Note: the PDK is modified. The flow below ran on IHP SG13G2 with a modified .lib file, in which the cells' delays, pin capacitances and power were randomly rescaled. The results are therefore not those of the original IHP SG13G2. The other PDK files (.lef, .gds, wire RC) are unchanged.

===== src/rtl/sad_arb.sv =====
// Round-robin arbiter sharing one in-order SAD pipe between N requesters.
// Issued requester ids are queued in a tag FIFO and paired with results as they return.
module sad_arb #(
  parameter int unsigned W     = 8,
  parameter int unsigned N     = 4,
  parameter int unsigned IDW   = $clog2(N),
  parameter int unsigned DEPTH = 8
) (
  input  logic                     clk,
  input  logic                     rst,
  input  logic [N-1:0]             req_vld,
  output logic [N-1:0]             req_rdy,
  input  logic [N*W-1:0]           req_x0,
  input  logic [N*W-1:0]           req_x1,
  input  logic [N*W-1:0]           req_y0,
  input  logic [N*W-1:0]           req_y1,
  output logic                     pipe_vld,
  output logic [W-1:0]             pipe_x0,
  output logic [W-1:0]             pipe_x1,
  output logic [W-1:0]             pipe_y0,
  output logic [W-1:0]             pipe_y1,
  input  logic                     pipe_rdy,
  input  logic [W+1:0]             pipe_res,
  input  logic                     pipe_res_vld,
  output logic                     pipe_res_rdy,
  output logic                     rsp_vld,
  output logic [IDW-1:0]           rsp_id,
  output logic [W+1:0]             rsp_res,
  input  logic                     rsp_rdy,
  output logic [$clog2(DEPTH):0]   inflight,
  output logic                     err
);

  localparam int unsigned PTRW = $clog2(DEPTH);
  localparam int unsigned CNTW = PTRW + 1;

  typedef enum logic {
    ST_OPEN = 1'b0,
    ST_LOCK = 1'b1
  } state_t;

  state_t            state_q, state_d;
  logic [IDW-1:0]    lock_id_q, lock_id_d;
  logic [IDW-1:0]    rr_ptr_q, rr_ptr_d;
  logic [IDW-1:0]    fifo_q [DEPTH];
  logic [IDW-1:0]    fifo_d [DEPTH];
  logic [PTRW-1:0]   wr_ptr_q, wr_ptr_d;
  logic [PTRW-1:0]   rd_ptr_q, rd_ptr_d;
  logic [CNTW-1:0]   count_q, count_d;
  logic              err_q, err_d;

  logic [IDW-1:0]    rr_gnt;
  logic [IDW-1:0]    gnt;
  logic              locked;
  logic              full;
  logic              empty;
  logic              accept;
  logic              pop_req;
  logic              pop;

  // First valid requester at or after rr_ptr, wrapping modulo N.
  always_comb begin
    int unsigned idx;
    logic        found;
    rr_gnt = rr_ptr_q;
    found  = 1'b0;
    idx    = 0;
    for (int unsigned k = 0; k < N; k++) begin
      idx = 32'(rr_ptr_q) + k;
      if (idx >= N) begin
        idx = idx - N;
      end
      if (!found && req_vld[IDW'(idx)]) begin
        found  = 1'b1;
        rr_gnt = IDW'(idx);
      end
    end
  end

  // Issue side: a stalled grant is pinned until the pipe takes it.
  always_comb begin
    locked   = (state_q == ST_LOCK);
    gnt      = locked ? lock_id_q : rr_gnt;
    full     = (count_q == CNTW'(DEPTH));
    empty    = (count_q == '0);
    pipe_vld = ~full & (locked | (|req_vld));
    accept   = pipe_vld & pipe_rdy;
    req_rdy  = '0;
    pipe_x0  = '0;
    pipe_x1  = '0;
    pipe_y0  = '0;
    pipe_y1  = '0;
    for (int unsigned i = 0; i < N; i++) begin
      if (gnt == IDW'(i)) begin
        req_rdy[i] = pipe_rdy & ~full & pipe_vld;
        pipe_x0    = req_x0[i*W +: W];
        pipe_x1    = req_x1[i*W +: W];
        pipe_y0    = req_y0[i*W +: W];
        pipe_y1    = req_y1[i*W +: W];
      end
    end
  end

  // Response side is a straight pass-through tagged with the FIFO head.
  always_comb begin
    rsp_vld      = pipe_res_vld;
    rsp_res      = pipe_res;
    pipe_res_rdy = rsp_rdy;
    pop_req      = pipe_res_vld & rsp_rdy;
    pop          = pop_req & ~empty;
    rsp_id       = empty ? '0 : fifo_q[rd_ptr_q];
    inflight     = count_q;
    err          = err_q;
  end

  // Next-state: lock FSM, round-robin pointer, tag FIFO and sticky error.
  always_comb begin
    state_d   = state_q;
    lock_id_d = lock_id_q;
    rr_ptr_d  = rr_ptr_q;
    wr_ptr_d  = wr_ptr_q;
    rd_ptr_d  = rd_ptr_q;
    err_d     = err_q;
    fifo_d    = fifo_q;

    if (accept) begin
      state_d          = ST_OPEN;
      rr_ptr_d         = (32'(gnt) == N - 1) ? '0 : gnt + IDW'(1);
      fifo_d[wr_ptr_q] = gnt;
      wr_ptr_d         = wr_ptr_q + PTRW'(1);
    end else if (pipe_vld) begin
      state_d   = ST_LOCK;
      lock_id_d = gnt;
    end

    if (pop) begin
      rd_ptr_d = rd_ptr_q + PTRW'(1);
    end
    if (pop_req && empty) begin
      err_d = 1'b1;
    end

    count_d = count_q + CNTW'(accept) - CNTW'(pop);
  end

  always_ff @(posedge clk) begin
    if (rst) begin
      state_q   <= ST_OPEN;
      lock_id_q <= '0;
      rr_ptr_q  <= '0;
      wr_ptr_q  <= '0;
      rd_ptr_q  <= '0;
      count_q   <= '0;
      err_q     <= 1'b0;
      fifo_q    <= '{default: '0};
    end else begin
      state_q   <= state_d;
      lock_id_q <= lock_id_d;
      rr_ptr_q  <= rr_ptr_d;
      wr_ptr_q  <= wr_ptr_d;
      rd_ptr_q  <= rd_ptr_d;
      count_q   <= count_d;
      err_q     <= err_d;
      fifo_q    <= fifo_d;
    end
  end

endmodule


===== config.mk =====
export PLATFORM = ihp-sg13g2
export DESIGN_NAME = sad_arb
export DESIGN_NICKNAME = d
export VERILOG_FILES = /design/src/rtl/sad_arb.sv
export SDC_FILE = /design/constraint.sdc
export NUM_CORES = 1
export LEC_CHECK = 0
export BUFFER_PORTS_ARGS = -buffer_cell sg13g2_buf_4
export CAP_MARGIN = 40
export CORE_MARGIN = 24
export CORE_UTILIZATION = 45
export DETAILED_ROUTE_END_ITERATION = 8
export LIB_FILES = /design/modified/sg13g2_stdcell_typ_1p20V_25C.lib
export PLACE_DENSITY = 0.82
export SETUP_SLACK_MARGIN = 0.5
export SYNTH_ARGS = -nofsm -noshare
export SYNTH_HDL_FRONTEND = slang
export SYNTH_SLANG_ARGS = --single-unit
export TNS_END_PERCENT = 30

===== constraint.sdc =====
create_clock -name clk -period 1.3 [get_ports clk]
set_input_delay 0.26 -clock clk [delete_from_list [all_inputs] [get_ports clk]]
set_output_delay 0.26 -clock clk [all_outputs]
set_load 0.1 [all_outputs]

===== ihp-sg13g2_excerpts/config.mk =====
# Excerpt of ihp-sg13g2/config.mk
# The design's config.mk overrides what is set with ?=.
export DONT_USE_CELLS += \
sg13g2_lgcp_1 \
sg13g2_sighold \
sg13g2_slgcp_1 \
sg13g2_dfrbp_2
export MIN_ROUTING_LAYER    ?= Metal2
export MAX_ROUTING_LAYER    ?= Metal5

===== ihp-sg13g2_excerpts/tech.lef =====
# Excerpt of ihp-sg13g2/lef/sg13g2_tech.lef
LAYER Metal1
  TYPE ROUTING ;
  DIRECTION HORIZONTAL ;
  PITCH 0.42 ;
  WIDTH 0.16 ;
END Metal1
LAYER Metal2
  TYPE ROUTING ;
  DIRECTION VERTICAL ;
  PITCH 0.48 ;
  WIDTH 0.20 ;
END Metal2
LAYER Metal3
  TYPE ROUTING ;
  DIRECTION HORIZONTAL ;
  PITCH 0.42 ;
  WIDTH 0.20 ;
END Metal3
LAYER Metal4
  TYPE ROUTING ;
  DIRECTION VERTICAL ;
  PITCH 0.48 ;
  WIDTH 0.20 ;
END Metal4
LAYER Metal5
  TYPE ROUTING ;
  DIRECTION HORIZONTAL ;
  PITCH 0.42 ;
  WIDTH 0.20 ;
END Metal5
# Excerpt of ihp-sg13g2/lef/sg13g2_stdcell.lef
SITE CoreSite
  CLASS CORE ;
  SIZE 0.48 BY 3.78 ;
END CoreSite

===== ihp-sg13g2_excerpts/setRC.tcl =====
# Excerpt of ihp-sg13g2/setRC.tcl
# kohm/um and pF/um, for estimates until the routed wires are extracted.
set_layer_rc -layer Metal2 -resistance 2.53519E-03 -capacitance 1.69121E-04
set_layer_rc -layer Metal3 -resistance 1.54329E-03 -capacitance 1.82832E-04
set_layer_rc -layer Metal4 -resistance 6.31424E-04 -capacitance 1.66454E-04
set_layer_rc -layer Metal5 -resistance 6.84051E-04 -capacitance 8.57431E-05
set_wire_rc -signal -resistance 2.07259E-03 -capacitance 1.73072E-04
set_wire_rc -clock -resistance 2.48603E-03 -capacitance 1.44812E-04

===== ihp-sg13g2_excerpts/modified/cells.lib =====
/* modified .lib: these are not the original PDK's values */
/* Excerpt of the modified library that the flow read. It holds, for a selection of cell families,
   the type with the most total area after synthesis of run 1. It also covers part of the worst
   setup path after layout of run 1. Some of that path's arcs have their delay table, with only the
   index points near the path's slews and loads. Where several tables fit an arc's edges, the
   slowest sets its delay; tables that set no delay on this path are left out. The other tables are
   samples, cut to their first index points. Other cells, attributes and tables are omitted. */
/* /design/modified/sg13g2_stdcell_typ_1p20V_25C.lib (modified) */
library (sg13g2_stdcell_typ_1p20V_25C) {
  delay_model : table_lookup;
  capacitive_load_unit (1,pf);
  leakage_power_unit : "1pW";
  time_unit : "1ns";
  voltage_unit : "1V";
  nom_voltage : 1.2;
  power_lut_template (POWER_7x7ds1) {
    variable_1 : input_transition_time;
    variable_2 : total_output_net_capacitance;
  }
  lu_table_template (TIMING_DELAY_7x7ds1) {
    variable_1 : input_net_transition;
    variable_2 : total_output_net_capacitance;
  }
  power_lut_template (passive_POWER_7x1ds1) {
    variable_1 : input_transition_time;
  }
  cell (sg13g2_a21oi_1) {
    area : 9.072;
    cell_leakage_power : 65.2519;
    pin (Y) {
      direction : "output";
      function : "!((A1*A2)+B1)";
      max_capacitance : 0.3;
    }
    pin (A1) {
      direction : "input";
      capacitance : 0.00271253;
    }
    pin (A2) {
      direction : "input";
      capacitance : 0.00274454;
    }
    pin (B1) {
      direction : "input";
      capacitance : 0.00259046;
    }
  }
  cell (sg13g2_a221oi_1) {
    area : 14.5152;
    pin (Y) {
      direction : "output";
      function : "!((A1*A2)+(B1*B2)+C1)";
      max_capacitance : 0.3;
      timing () {
        related_pin : "B1";
        timing_sense : negative_unate;
        timing_type : combinational;
        when : "(A1 * !A2 * B2 * !C1)";
        cell_rise (TIMING_DELAY_7x7ds1) {
          index_1 ("0.0186, 0.0966, 0.174");
          index_2 ("0.001, 0.0234");
          values ( \
            "0.0543983, 0.168852", \
            "0.0695998, 0.185791", \
            "0.080704, 0.200593" \
          );
        }
      }
    }
    pin (A1) {
      direction : "input";
      capacitance : 0.0026699;
    }
    pin (A2) {
      direction : "input";
      capacitance : 0.00270222;
    }
    pin (B1) {
      direction : "input";
      capacitance : 0.00263208;
    }
    pin (B2) {
      direction : "input";
      capacitance : 0.00271853;
    }
    pin (C1) {
      direction : "input";
      capacitance : 0.00257031;
    }
  }
  cell (sg13g2_and2_1) {
    area : 9.072;
    cell_leakage_power : 83.9421;
    pin (X) {
      direction : "output";
      function : "(A*B)";
      max_capacitance : 0.3;
      timing () {
        related_pin : "A";
        timing_sense : positive_unate;
        timing_type : combinational;
        cell_rise (TIMING_DELAY_7x7ds1) {
          index_1 ("0.0186, 0.0966, 0.174");
          index_2 ("0.001, 0.0234");
          values ( \
            "0.0490601, 0.0999607", \
            "0.0728805, 0.124501", \
            "0.0885121, 0.140744" \
          );
        }
      }
    }
    pin (A) {
      direction : "input";
      capacitance : 0.00216118;
    }
    pin (B) {
      direction : "input";
      capacitance : 0.0021557;
    }
  }
  cell (sg13g2_buf_1) {
    area : 7.2576;
    cell_leakage_power : 44.1268;
    pin (X) {
      direction : "output";
      function : "A";
      max_capacitance : 0.3;
    }
    pin (A) {
      direction : "input";
      capacitance : 0.00248973;
    }
  }
  cell (sg13g2_buf_8) {
    area : 23.5872;
    pin (X) {
      direction : "output";
      function : "A";
      max_capacitance : 2.4;
      timing () {
        related_pin : "A";
        timing_sense : positive_unate;
        timing_type : combinational;
        cell_fall (TIMING_DELAY_7x7ds1) {
          index_1 ("0.0186, 0.0966, 0.174");
          index_2 ("0.001, 0.1872");
          values ( \
            "0.06178, 0.126012", \
            "0.098194, 0.163612", \
            "0.122438, 0.189977" \
          );
        }
      }
    }
    pin (A) {
      direction : "input";
      capacitance : 0.00942236;
    }
  }
  cell (sg13g2_dfrbpq_1) {
    area : 48.9888;
    cell_leakage_power : 178.681;
    pin (Q) {
      direction : "output";
      function : "IQ";
      max_capacitance : 0.3;
    }
    pin (CLK) {
      direction : "input";
      capacitance : 0.00296356;
      internal_power () {
        rise_power (passive_POWER_7x1ds1) {
          index_1 ("0.0186, 0.0966, 0.174");
          values ( \
            "0.0111573, 0.0107671, 0.0107938" \
          );
        }
      }
    }
    pin (D) {
      direction : "input";
      capacitance : 0.00151899;
    }
    pin (RESET_B) {
      direction : "input";
      capacitance : 0.00544273;
    }
    ff (IQ,IQN) {
      clear : "RESET_B'";
      clocked_on : "CLK";
      next_state : "D";
    }
  }
  cell (sg13g2_dfrbpq_2) {
    area : 50.8032;
    pin (Q) {
      direction : "output";
      function : "IQ";
      max_capacitance : 0.6;
      timing () {
        related_pin : "CLK";
        timing_sense : non_unate;
        timing_type : rising_edge;
        cell_rise (TIMING_DELAY_7x7ds1) {
          index_1 ("0.0186, 0.0966");
          index_2 ("0.001, 0.0468, 0.078");
          values ( \
            "0.162455, 0.232068, 0.27432", \
            "0.198877, 0.268481, 0.310702" \
          );
        }
      }
    }
    pin (CLK) {
      direction : "input";
      capacitance : 0.00297359;
    }
    pin (D) {
      direction : "input";
      capacitance : 0.00152291;
    }
    pin (RESET_B) {
      direction : "input";
      capacitance : 0.00548987;
    }
    ff (IQ,IQN) {
      clear : "RESET_B'";
      clocked_on : "CLK";
      next_state : "D";
    }
  }
  cell (sg13g2_inv_1) {
    area : 5.4432;
    cell_leakage_power : 23.3112;
    pin (Y) {
      direction : "output";
      function : "!(A)";
      max_capacitance : 0.3;
      timing () {
        related_pin : "A";
        timing_sense : negative_unate;
        timing_type : combinational;
        cell_rise (TIMING_DELAY_7x7ds1) {
          index_1 ("0.0186, 0.0966");
          index_2 ("0.001, 0.0234, 0.039");
          values ( \
            "0.0205647, 0.0848969, 0.128137", \
            "0.0398334, 0.127379, 0.172342" \
          );
        }
      }
    }
    pin (A) {
      direction : "input";
      capacitance : 0.00246601;
    }
  }
  cell (sg13g2_mux4_1) {
    area : 38.1024;
    cell_leakage_power : 158.092;
    pin (X) {
      direction : "output";
      function : "(A0*(!S0*!S1))+(A1*(S0*!S1))+(A2*(!S0*S1))+(A3*(S0*S1))";
      max_capacitance : 0.3;
      timing () {
        related_pin : "S1";
        timing_sense : negative_unate;
        timing_type : combinational;
        when : "(A0 * !A2 * !S0)";
        cell_fall (TIMING_DELAY_7x7ds1) {
          index_1 ("0.0186, 0.0966");
          index_2 ("0.001, 0.0234");
          values ( \
            "0.086056, 0.15018", \
            "0.113408, 0.176526" \
          );
        }
      }
      internal_power () {
        related_pin : "S1";
        rise_power (POWER_7x7ds1) {
          index_1 ("0.0186, 0.0966, 0.174");
          index_2 ("0.001, 0.0234");
          values ( \
            "0.00654409, 0.00680739", \
            "0.00680229, 0.0071212", \
            "0.0070416, 0.00728281" \
          );
        }
      }
    }
    pin (A0) {
      direction : "input";
      capacitance : 0.00322758;
    }
    pin (A1) {
      direction : "input";
      capacitance : 0.0032013;
    }
    pin (A2) {
      direction : "input";
      capacitance : 0.00322602;
    }
    pin (A3) {
      direction : "input";
      capacitance : 0.00329766;
    }
    pin (S0) {
      direction : "input";
      capacitance : 0.00956858;
    }
    pin (S1) {
      direction : "input";
      capacitance : 0.00582094;
    }
  }
  cell (sg13g2_nand2_1) {
    area : 7.2576;
    cell_leakage_power : 52.8096;
    pin (Y) {
      direction : "output";
      function : "!(A*B)";
      max_capacitance : 0.3;
    }
    pin (A) {
      direction : "input";
      capacitance : 0.00239532;
    }
    pin (B) {
      direction : "input";
      capacitance : 0.00247184;
    }
  }
  cell (sg13g2_nand3_1) {
    area : 9.072;
    pin (Y) {
      direction : "output";
      function : "!(A*B*C)";
      max_capacitance : 0.3;
      timing () {
        related_pin : "A";
        timing_sense : negative_unate;
        timing_type : combinational;
        cell_fall (TIMING_DELAY_7x7ds1) {
          index_1 ("0.0186, 0.0966");
          index_2 ("0.001, 0.0234");
          values ( \
            "0.0404152, 0.165824", \
            "0.063867, 0.199715" \
          );
        }
      }
    }
    pin (A) {
      direction : "input";
      capacitance : 0.00239021;
    }
    pin (B) {
      direction : "input";
      capacitance : 0.00249788;
    }
    pin (C) {
      direction : "input";
      capacitance : 0.00247271;
    }
  }
  cell (sg13g2_nor2_1) {
    area : 7.2576;
    cell_leakage_power : 33.9986;
    pin (Y) {
      direction : "output";
      function : "!(A+B)";
      max_capacitance : 0.3;
      timing () {
        related_pin : "A";
        timing_sense : negative_unate;
        timing_type : combinational;
        cell_rise (TIMING_DELAY_7x7ds1) {
          index_1 ("0.0186, 0.0966, 0.174");
          index_2 ("0.001, 0.0234, 0.039");
          values ( \
            "0.0260077, 0.107209, 0.162872", \
            "0.0406786, 0.126505, 0.182355", \
            "0.0486502, 0.143342, 0.199904" \
          );
        }
      }
      internal_power () {
        related_pin : "B";
        rise_power (POWER_7x7ds1) {
          index_1 ("0.0186, 0.0966, 0.174");
          index_2 ("0.001, 0.0234, 0.039");
          values ( \
            "0.00236173, 0.00280347, 0.00280612", \
            "0.00227354, 0.00253567, 0.00257322", \
            "0.00243646, 0.00251228, 0.00253241" \
          );
        }
      }
    }
    pin (A) {
      direction : "input";
      capacitance : 0.00301027;
    }
    pin (B) {
      direction : "input";
      capacitance : 0.00288987;
    }
  }
  cell (sg13g2_o21ai_1) {
    area : 9.072;
    cell_leakage_power : 69.652;
    pin (Y) {
      direction : "output";
      function : "!((A1+A2)*B1)";
      max_capacitance : 0.3;
      timing () {
        related_pin : "A1";
        timing_sense : negative_unate;
        timing_type : combinational;
        cell_rise (TIMING_DELAY_7x7ds1) {
          index_1 ("0.0186, 0.0966, 0.174");
          index_2 ("0.001, 0.0234");
          values ( \
            "0.0407733, 0.136412", \
            "0.0581625, 0.15618", \
            "0.0694692, 0.173097" \
          );
        }
      }
    }
    pin (A1) {
      direction : "input";
      capacitance : 0.00364127;
    }
    pin (A2) {
      direction : "input";
      capacitance : 0.00360785;
    }
    pin (B1) {
      direction : "input";
      capacitance : 0.0034664;
    }
  }
  cell (sg13g2_or2_1) {
    area : 9.072;
    cell_leakage_power : 74.6817;
    pin (X) {
      direction : "output";
      function : "(A+B)";
      max_capacitance : 0.3;
      timing () {
        related_pin : "B";
        timing_sense : positive_unate;
        timing_type : combinational;
        cell_rise (TIMING_DELAY_7x7ds1) {
          index_1 ("0.0186, 0.0966");
          index_2 ("0.001, 0.0234, 0.039");
          values ( \
            "0.0480154, 0.108391, 0.14825", \
            "0.0794554, 0.140472, 0.180466" \
          );
        }
      }
    }
    pin (A) {
      direction : "input";
      capacitance : 0.00224656;
    }
    pin (B) {
      direction : "input";
      capacitance : 0.00209038;
    }
  }
  cell (sg13g2_tiehi) {
    area : 7.2576;
    cell_leakage_power : 21.4845;
    pin (L_HI) {
      direction : "output";
      function : "1";
    }
  }
  cell (sg13g2_xnor2_1) {
    area : 14.5152;
    cell_leakage_power : 93.4882;
    pin (Y) {
      direction : "output";
      function : "!(A^B)";
      max_capacitance : 0.3;
      timing () {
        related_pin : "A";
        timing_sense : non_unate;
        timing_type : combinational;
        cell_rise (TIMING_DELAY_7x7ds1) {
          index_1 ("0.0186, 0.0966");
          index_2 ("0.001, 0.0234");
          values ( \
            "0.028286, 0.0969358", \
            "0.0426077, 0.113663" \
          );
        }
      }
    }
    pin (A) {
      direction : "input";
      capacitance : 0.00562179;
    }
    pin (B) {
      direction : "input";
      capacitance : 0.00508831;
    }
  }
}

Results with the modified .lib:
The excerpt's cells in the synthesized netlist of run 1.
Instances and area: dfrbpq_1 (number 32, area 1567.6 um^2); mux4_1 (number 35, area 1333.6 um^2); nor2_1 (number 31, area 225.0 um^2); a21oi_1 (number 18, area 163.3 um^2); buf_1 (number 19, area 137.9 um^2); nand2_1 (number 19, area 137.9 um^2); buf_8 (number 5, area 117.9 um^2); and2_1 (number 8, area 72.6 um^2); xnor2_1 (number 5, area 72.6 um^2); or2_1 (number 7, area 63.5 um^2); nand3_1 (number 4, area 36.3 um^2); inv_1 (number 6, area 32.7 um^2); a221oi_1 (number 2, area 29.0 um^2); o21ai_1 (number 2, area 18.1 um^2); tiehi (number 1, area 7.3 um^2); types not in the excerpt (18) (number 74, area 888.9 um^2); total (number 268, area 4904.2 um^2).

Slew, load and delay along the final worst setup path of run 1. Extracted parasitics: loads include the wires, and delays are computed at the effective capacitance, not at the whole load.

Path type: flip-flop to output port. Clock arrival at the launching flip-flop: 0.2153 ns.

Arcs: dfrbpq_2 (arc CLK to Q, edges rise to rise, input wire delay 0.0000 ns, input transition 0.0375 ns, fanout 3, load 0.0150 pF, arc delay 0.1926 ns, output arrival 0.4079 ns); nand2b_1 (arc A_N to Y, edges rise to rise, input wire delay 0.0001 ns, input transition 0.0423 ns, fanout 2, load 0.0081 pF, arc delay 0.0764 ns, output arrival 0.4844 ns); nand3_1 (arc A to Y, edges rise to fall, input wire delay 0.0000 ns, input transition 0.0433 ns, fanout 1, load 0.0064 pF, arc delay 0.0790 ns, output arrival 0.5634 ns); a221oi_1 (arc B1 to Y, edges fall to rise, input wire delay 0.0001 ns, input transition 0.0714 ns, fanout 2, load 0.0176 pF, arc delay 0.1504 ns, output arrival 0.7138 ns); buf_2 (arc A to X, edges rise to rise, input wire delay 0.0004 ns, input transition 0.1579 ns, fanout 2, load 0.0121 pF, arc delay 0.1276 ns, output arrival 0.8418 ns); or2_1 (arc B to X, edges rise to rise, input wire delay 0.0002 ns, input transition 0.0399 ns, fanout 1, load 0.0125 pF, arc delay 0.0875 ns, output arrival 0.9296 ns); buf_8 (arc A to X, edges rise to rise, input wire delay 0.0002 ns, input transition 0.0554 ns, fanout 7, load 0.0540 pF, arc delay 0.0921 ns, output arrival 1.0218 ns); mux4_1 (arc S1 to X, edges rise to fall, input wire delay 0.0013 ns, input transition 0.0392 ns, fanout 1, load 0.0156 pF, arc delay 0.1348 ns, output arrival 1.1579 ns); buf_8 (arc A to X, edges fall to fall, input wire delay 0.0003 ns, input transition 0.0622 ns, fanout 1, load 0.1118 pF, arc delay 0.1180 ns, output arrival 1.2761 ns).

Data arrival time: 1.2800 ns. Required time: 1.0400 ns. Setup slack: -0.2400 ns.

Results with the modified .lib:
==> results of run 1 <==
what timing repair did:
item / CTS / global route
setup endpoints to repair: 70 / 71
pin swaps: 3 / 1
setup buffers: 7 / 1
cloned: 0 / 0
resized for setup: 44 / 12
final timing paths:
kind / startpoint / endpoint / slack, ps / cells past startpoint
setup / recovery: rr_ptr_q[0] / pipe_y0[6] / -240 / 8
hold / removal: rst / fifo_q[15] / 190 / 2
setup reg to reg: rr_ptr_q[0] / lock_id_q[0] / 40 / 10
hold reg to reg: err / err / 250 / 2
cell families after synthesis:
family | share of synthesized area [%]
buffers and inverters | 8.81
muxes | 29.8
DFF | 32.0
other | 0.148
AOI/OAI and AO/OA | 5.21
xor gates and xnor gates | 2.66
and+or+nand+nor | 21.4
cell usage in the layout, fill, tap and decap left out, types with 7 or more instances in the layout:
| cell | instances |
|---|---|
| buf_4 | 156 |
| a21oi_1 | 16 |
| inv_1 | 11 |
| tiehi | 32 |
| nor2b_1 | 10 |
| dfrbpq_1 | 26 |
| buf_1 | 30 |
| nor3_1 | 15 |
| buf_8 | 49 |
| nor2_1 | 26 |
| or2_1 | 7 |
| nand2b_1 | 10 |
| mux4_1 | 35 |
| nand2_1 | 18 |
| mux2_1 | 7 |
| and2_1 | 7 |
flip-flops by register name (all words and copies together), names as in the netlist:
signal / cells
inflight: 4
wr_ptr_q: 3
rr_ptr_q: 2
lock_id_q: 2
fifo_q: 16
locked: 1
err: 1
rd_ptr_q: 3
layer usage:
metal / part of all wire, % / global-route usage [%] / vias up
Metal1: - / - / 1490
Metal2: 55 / 25.8 / 1357
Metal3: 43 / 16.0 / 75
Metal4: 2.7 / 0.212 / 3
Metal5: 0.17 / 0 / -
cell type report:
| cell class | instances | area [um^2] | share of cell area, % |
|---|---|---|---|
| clock buffer | 9 | 131 | 1.51 |
| clock inverter | 7 | 38.1 | 0.442 |
| inverter | 6 | 39.9 | 0.463 |
| multi-input combinational | 199 | 2960 | 34.4 |
| sequential | 32 | 1580 | 18.3 |
| tie | 32 | 232 | 2.69 |
| timing repair buffer | 233 | 3640 | 42.2 |
worst reg2reg max path: cells and delay by family, from the launching register on:
family	cells	stage delay [ps]
AO/OA/AOI/OAI	2	190
flip-flops	1	190
buffers and inverters	4	430
AND/OR/NAND/NOR	4	330
stage by stage:
stage,hold slack (ps),setup TNS (ps)
5_1_grt,169,-9850
3_5_place_dp,236,-4100
6_report,191,-6600
4_1_cts,184,-5810
3_3_place_gp,233,-2180
2_1_floorplan,227,-749
report_power, final:
| part | internal (mW) | switching, mW |
|---|---|---|
| clock network | 0.258 | 0.251 |
| registers | 1.41 | 0.0416 |
| logic | 1.10 | 1.31 |
| total | 2.77 | 1.60 |
==> results.json, run 1 <==
{
  "cts_hold_buf": 0,
  "cts_tree": "done",
  "end_kind": "primary output",
  "p_leak_nw": 80.7,
  "fmax_ghz": 0.649,
  "die_area_mm2": 0.0232,
  "ios": 203,
  "rsz0062_at_grt": "yes",
  "dr_total_vias": 2925,
  "portBuffers": 182,
  "cpPeakStageDelay_ps": 190,
  "slowest_stage": "dfrbpq_2",
  "synth_warnings": 1,
  "final_cells": 518,
  "min_period_over_period_pct": 118,
  "synth_area_per_cell_um2": 18.3,
  "seq_area_frac_synth_pct": 32.0,
  "cts.path.max_buffers": 2,
  "pre_cts_ws_ps": -168,
  "maxCapViolCount": 0,
  "crit_chain": "nand2b_1, nand3_1, a221oi_1, buf_2, or2_1, buf_8, mux4_1, buf_8",
  "insertion_delay_ps": 220,
  "die_y_um": 152,
  "ys_types": 33,
  "cp_max_fo": 7,
  "synth.most_common_cell": "mux4_1",
  "netlist.top_cell.by_area": "dfrbpq_1",
  "dp_hpwl_um": 15100,
  "path_buf_inv": 3,
  "netlist_area_mm2": 0.00490,
  "wl_metal4_um": 478,
  "worst-setup-path-type": "register to primary output",
  "synth_common_cells": "35 x mux4_1, 32 x dfrbpq_1, 31 x nor2_1",
  "worst_slack_ps": -240,
  "utilization_pct": 84.3,
  "postLayoutCellArea_mm2": 0.00863,
  "grt_max_degree": 9,
  "crit_arrival_ps": 1280,
  "start_util_pct": 47.9,
  "finalMaxSlewViolations": 0,
  "maxSlewHeadroom_pct": 87.5,
  "hold_viol": 0,
  "synth_seq_cells": 32,
  "dp_cells": 494,
  "total_power_mw": 4.38,
  "ant_nets": 0,
  "grt_usage_pct": 10.2,
  "yosys.area.top_type_share_pct": 32.0,
  "via_per_inst": 5.65,
  "gp_congestion": 0.640,
  "avgRoutedWirePerCell_um": 34.7,
  "critPathLaunchType": "register",
  "syn2layout_area_growth_pct": 75.9,
  "peakVddDrop_mv": 5.79,
  "tap_cells": 0,
  "drive_above_1_share_pct": 46.1,
  "fillCellCount": 344,
  "ys.flop_type": "dfrbpq_1",
  "rows": 26,
  "synth.area.top_cells": "dfrbpq_1 32%, mux4_1 27%, nor2_1 4.6%, a21oi_1 3.3%, nor3_1 3.0%",
  "antenna_found_initial": 0,
  "hold_path_class": "input pin to register",
  "finalWirelength_um": 18000,
  "core_area_mm2": 0.0102,
  "worst_slew_pin_slew_ps": 313,
  "cts_max_level": 3,
  "dr.pass1.iters": 4,
  "nets": 660,
  "path_delay_family": "buffers and inverters",
  "drt_iter0_markers": 190,
  "wl_metal3_um": 7660,
  "wl_metal2_um": 9790,
  "placed_cell_area_mm2": 0.00796,
  "numCtsBuffers": 9,
  "grt_overflow": 0,
  "grt_pass1_wl_um": 25800,
  "power_density_mw_per_mm2": 507,
  "required_ps": 1040,
  "drc_errors": 0,
  "setup_violations": 38,
  "violations": "setup timing",
  "synth_cells": 268,
  "finClkSkew_ps": 4.90,
  "path_clk_slew_ps": 40,
  "crit_top_cell": "buf_8",
  "grt_pass1_vias": 3183,
  "clockRootBuffer": "buf_4",
  "cts_sinks": 32,
  "min_period_ps": 1540,
  "status": "complete, but fails checks",
  "drv_fanout": 0,
  "die_x_um": 152,
  "antennaDiodeCount": 0
}
(Power assumes the default switching activity.)
==> inputs of run 2 (changes only) <==
CORE_UTILIZATION = 41   (was 45)
PLACE_DENSITY = 0.79   (was 0.82)
RECOVER_POWER = 50   (was not set)
clock period = 1.4 ns   (was 1.3 ns; I/O delays follow)
Results with the modified .lib:
==> results.json, run 2 (synthesis gave the netlist of run 1 again) <==
{
  "status": "complete, but fails checks",
  "violations": "setup timing",
  "fmax_ghz": 0.667,
  "cp_max_fo": 7,
  "tap_cells": 0,
  "die_y_um": 157,
  "clockRootBuffer": "buf_4",
  "hold_viol": 0,
  "drv_fanout": 0,
  "end_kind": "primary output",
  "final_common_cell": "buf_4",
  "rsz0062_at_grt": "yes",
  "nets": 645,
  "start_util_pct": 42.5,
  "drc_errors": 0,
  "dp_hpwl_um": 14500,
  "setup_violations": 33,
  "die_area_mm2": 0.0248,
  "worst-setup-path-type": "register to primary output",
  "min_period_over_period_pct": 107,
  "die_x_um": 157,
  "layout_common_cells": "149 x buf_4, 46 x buf_8, 35 x mux4_1, 32 x tiehi, 27 x nor2_1",
  "crit_top_cell": "buf_8",
  "ant_nets": 0,
  "wl_metal4_um": 341,
  "antenna_found_initial": 0,
  "grt_max_degree": 9,
  "pwr-share-comb_pct": 54.4,
  "required_ps": 1120,
  "core_area_mm2": 0.0115,
  "slowest_stage": "dfrbpq_2",
  "cts_max_level": 3,
  "antennaDiodeCount": 0,
  "peakVddDrop_mv": 5.70,
  "finalMaxSlewViolations": 0,
  "cts_sinks": 32,
  "crit_chain": "nand2b_1, nand3_1, a221oi_1, buf_2, or2_1, buf_8, mux4_1, buf_8",
  "grt_pass1_wl_um": 24300,
  "finClkSkew_ps": 5.85,
  "finalWirelength_um": 16600,
  "maxSlewHeadroom_pct": 83.2,
  "p_leak_nw": 112,
  "critPathLaunchType": "register",
  "cts_tree": "done",
  "via_per_inst": 5.43,
  "cts.path.max_buffers": 2,
  "worst_slack_ps": -98.3,
  "path_buf_inv": 3,
  "hold_slack_ps": 189,
  "wl_metal3_um": 7500,
  "drive_above_1_share_pct": 44.8,
  "worst_slew_pin_slew_ps": 421,
  "grt_usage_pct": 9.37,
  "gp_congestion": 0.649,
  "path_clk_slew_ps": 40,
  "cpPeakStageDelay_ps": 200,
  "drt_iter0_markers": 169,
  "largest_register_ffs": 16,
  "maxCapViolCount": 0,
  "grt_pass1_vias": 3035,
  "crit_arrival_ps": 1220,
  "top_register": "fifo_q",
  "insertion_delay_ps": 220,
  "wl_metal2_um": 8800,
  "internal-power_mw": 2.54,
  "p_seq_share_pct": 33.8,
  "power_density_mw_per_mm2": 473,
  "final_cells": 502,
  "dp_cells": 481,
  "rows": 28,
  "hold_path_class": "input pin to register",
  "avgRoutedWirePerCell_um": 33.1,
  "ios": 203,
  "swShare_pct": 36.5,
  "p_sw_mw": 1.46,
  "path_delay_family": "buffers and inverters",
  "portBuffers": 182,
  "dr_total_vias": 2728,
  "grt_overflow": 0,
  "p_clk_share_pct": 11.8,
  "dr.pass1.iters": 4,
  "numCtsBuffers": 9,
  "min_period_ps": 1500,
  "syn2layout_area_growth_pct": 72.0,
  "pre_cts_ws_ps": -57.8
}
## run 2: cell types whose count changed in the layout (fill, tap and decap cells not counted), moves of 2 or more
cell / before / now
buf_4: 156 / 149
buf_2: 5 / 3
buf_8: 49 / 46
buf_1: 30 / 26
## run 2: metrics by stage
step	total power, mW	setup TNS, ps	cell area, um^2	util [%]
2_1_floorplan	2.75	0	5190	-
3_3_place_gp	3.29	-339	7860	68.2
3_5_place_dp	3.31	-612	7860	68.2
4_1_cts	4.03	-2360	8480	73.6
5_1_grt	4.13	-4910	8440	73.1
6_report	3.99	-1620	8440	73.1
## run 2: routing by layer
layer	share of wire (%)	global-route usage, %
Metal2	53	23.5
Metal3	45	14.8
Metal4	2.0	0.187
Metal5	0	0
## run 2: what timing repair did
action,in CTS,in global routing
endpoints found under the setup margin,63,65
hold buffers,0,0
resized for setup,50,5
setup buffers,5,1
pin swaps,12,7
## run 2: path summary, 6_finish.rpt
kind,start,end,slack [ps],depth (start not counted)
setup / recovery,rr_ptr_q[0],pipe_x1[5],-100,8
hold / removal,rst,inflight[3],190,2
setup reg to reg,rr_ptr_q[0],lock_id_q[0],250,9
hold reg to reg,err,err,250,2
## run 2: power groups by stage
stage | clock [mW] | combinational [mW] | sequential, mW
after floorplan | 0 | 1.36 | 1.39
after global placement | 0 | 1.93 | 1.36
after detailed placement | 0 | 1.95 | 1.36
after CTS | 0.483 | 2.19 | 1.35
after global routing | 0.525 | 2.25 | 1.35
final | 0.472 | 2.17 | 1.35
## run 2: area by class of cell
type,instances,area [um^2]
Tie cell,32,232
Fill cell,478,3100
Multi-Input combinational cell,199,2960
Timing Repair Buffer,218,3470
Clock buffer,9,131
Clock inverter,6,32.7
Inverter,6,32.7
Sequential cell,32,1580
==> inputs of run 3 (changes only) <==
ABC_AREA = 1   (was not set)
CORE_UTILIZATION = 45   (was 41)
Results with the modified .lib:
==> results.json, run 3 <==
{
  "status": "complete, but fails checks",
  "violations": "setup timing",
  "seq_area_frac_synth_pct": 23.3,
  "finalWirelength_um": 23700,
  "fmax_ghz": 0.566,
  "ant_nets": 0,
  "cts_max_level": 3,
  "postLayoutCellArea_mm2": 0.0115,
  "worst_slew_pin_slew_ps": 184,
  "min_period_over_period_pct": 126,
  "core_area_mm2": 0.0143,
  "via_per_inst": 5.41,
  "grt_pass1_wl_um": 33700,
  "syn2layout_area_growth_pct": 70.3,
  "rsz0062_at_grt": "yes",
  "finalMaxSlewViolations": 0,
  "insertion_delay_ps": 220,
  "path_clk_slew_ps": 40,
  "hold_path_class": "input pin to register",
  "maxCapViolCount": 0,
  "avgRoutedWirePerCell_um": 26.4,
  "synth.area.top_cells": "dfrbpq_1 23%, nor3_1 17%, inv_1 13%, nor2_1 11%, nor3_2 7.0%",
  "tap_cells": 0,
  "cp_max_fo": 8,
  "numCtsBuffers": 9,
  "grt_pass1_vias": 4808,
  "grt_overflow": 0,
  "drv_fanout": 0,
  "synth.most_common_cell": "inv_1",
  "die_area_mm2": 0.0290,
  "portBuffers": 182,
  "antenna_found_initial": 0,
  "placed_cell_area_mm2": 0.0101,
  "die_y_um": 170,
  "required_ps": 1120,
  "end_kind": "primary output",
  "drt_iter0_markers": 392,
  "yosys.area.top_type_share_pct": 23.3,
  "largest_register_ffs": 16,
  "slowest_stage": "dfrbpq_2",
  "synth_cells": 633,
  "synth_warnings": 1,
  "synth_seq_cells": 32,
  "clockRootBuffer": "buf_4",
  "worst-setup-path-type": "register to primary output",
  "gp_congestion": 0.650,
  "netlist.top_cell.by_area": "dfrbpq_1",
  "cts.path.max_buffers": 2,
  "die_x_um": 170,
  "cpPeakStageDelay_ps": 250,
  "antennaDiodeCount": 0,
  "dp_hpwl_um": 18600,
  "rows": 31,
  "hold_slack_ps": 204,
  "final_common_cell": "buf_4",
  "netlist_area_mm2": 0.00673,
  "finClkSkew_ps": 3.75,
  "nets": 1043,
  "ios": 203,
  "critPathLaunchType": "register",
  "min_period_ps": 1770,
  "crit_chain": "xnor2_1, nor2b_2, nor2_2, nor2_2, nand2_2, o21ai_1, xnor2_1, a21oi_2, buf_2, buf_8, nor3_2, nor2_1, nand2_2, buf_4",
  "synth_common_cells": "159 x inv_1, 127 x nor3_1, 106 x nor2_1",
  "ys.flop_type": "dfrbpq_1",
  "top_register": "fifo_q",
  "cts_sinks": 32,
  "ys_types": 26,
  "crit_arrival_ps": 1490,
  "cts_tree": "done",
  "grt_max_degree": 9,
  "dr.pass1.iters": 5,
  "maxSlewHeadroom_pct": 92.7,
  "worst_slack_ps": -365,
  "setup_violations": 36,
  "hold_viol": 0,
  "dr_total_vias": 4871,
  "synth_area_per_cell_um2": 10.6,
  "start_util_pct": 47.1,
  "drive_above_1_share_pct": 45.7,
  "drc_errors": 0,
  "layout_common_cells": "162 x buf_4, 158 x inv_1, 93 x nor3_1, 76 x nor2_1, 66 x buf_8",
  "grt_usage_pct": 10.4
}
run 3: path summary, 6_finish.rpt:
check | startpoint | endpoint | slack (ps) | depth (start not counted)
min | rst | err | 200 | 2
max reg2reg | rr_ptr_q[0] | rr_ptr_q[1] | 80 | 14
min reg2reg | rd_ptr_q[2] | rd_ptr_q[2] | 260 | 2
max | rr_ptr_q[0] | pipe_y0[2] | -370 | 14
run 3: per-layer routing:
layer,share of wire [%],vias to the layer above,GRT usage (%),routed length (um)
Metal5,0.24,-,0,58
Metal4,4.4,5,0.109,1030
Metal3,46,189,17.6,11000
Metal2,49,2207,24.6,11600
Metal1,-,2470,-,-
run 3: worst max-delay path: cells and delay by family, from the launching register on:
| family | cells | cell delay, ps |
|---|---|---|
| buffers and inverters | 3 | 390 |
| and+or+nand+nor | 7 | 290 |
| DFF | 1 | 250 |
| AOI/OAI and AO/OA | 2 | 180 |
| xor gates and xnor gates | 2 | 150 |
run 3: cells by family after synthesis:
logic type | Yosys count | share of synthesized area [%]
compound gates | 61 | 8.79
other cells | 1 | 0.108
buf+inv | 209 | 23.1
flops | 32 | 23.3
simple gates | 322 | 43.0
xor+xnor | 8 | 1.73
run 3: timing repair:
action | CTS | global route
pin swaps | 18 | 35
resized for setup | 56 | 85
setup endpoints to repair | 66 | 73
hold buffers | 0 | 0
setup buffers | 5 | 3
run 3: layout make-up:
cell class / instances / area, um^2
Fill cell: 566 / 2830
Timing Repair Buffer: 269 / 4430
Tie cell: 32 / 232
Clock inverter: 7 / 38.1
Clock buffer: 9 / 131
Multi-Input combinational cell: 391 / 4140
Sequential cell: 32 / 1580
Inverter: 161 / 909
run 3: through the flow:
stage          util, %  cells  TNS, ps  setup WS, ps
6_report          80.2    901   -11880          -365
5_1_grt           80.2    901   -15960          -482
2_1_floorplan        -    664     -349         -14.5
3_5_place_dp      71.0    877    -5990          -200
3_3_place_gp      71.0    877    -5060          -171
4_1_cts           75.8    898   -11950          -365
Power of run 3 is left out: the tool's default activity adds up to more than one toggle a clock period on the data nets, which glitch-free logic cannot reach.
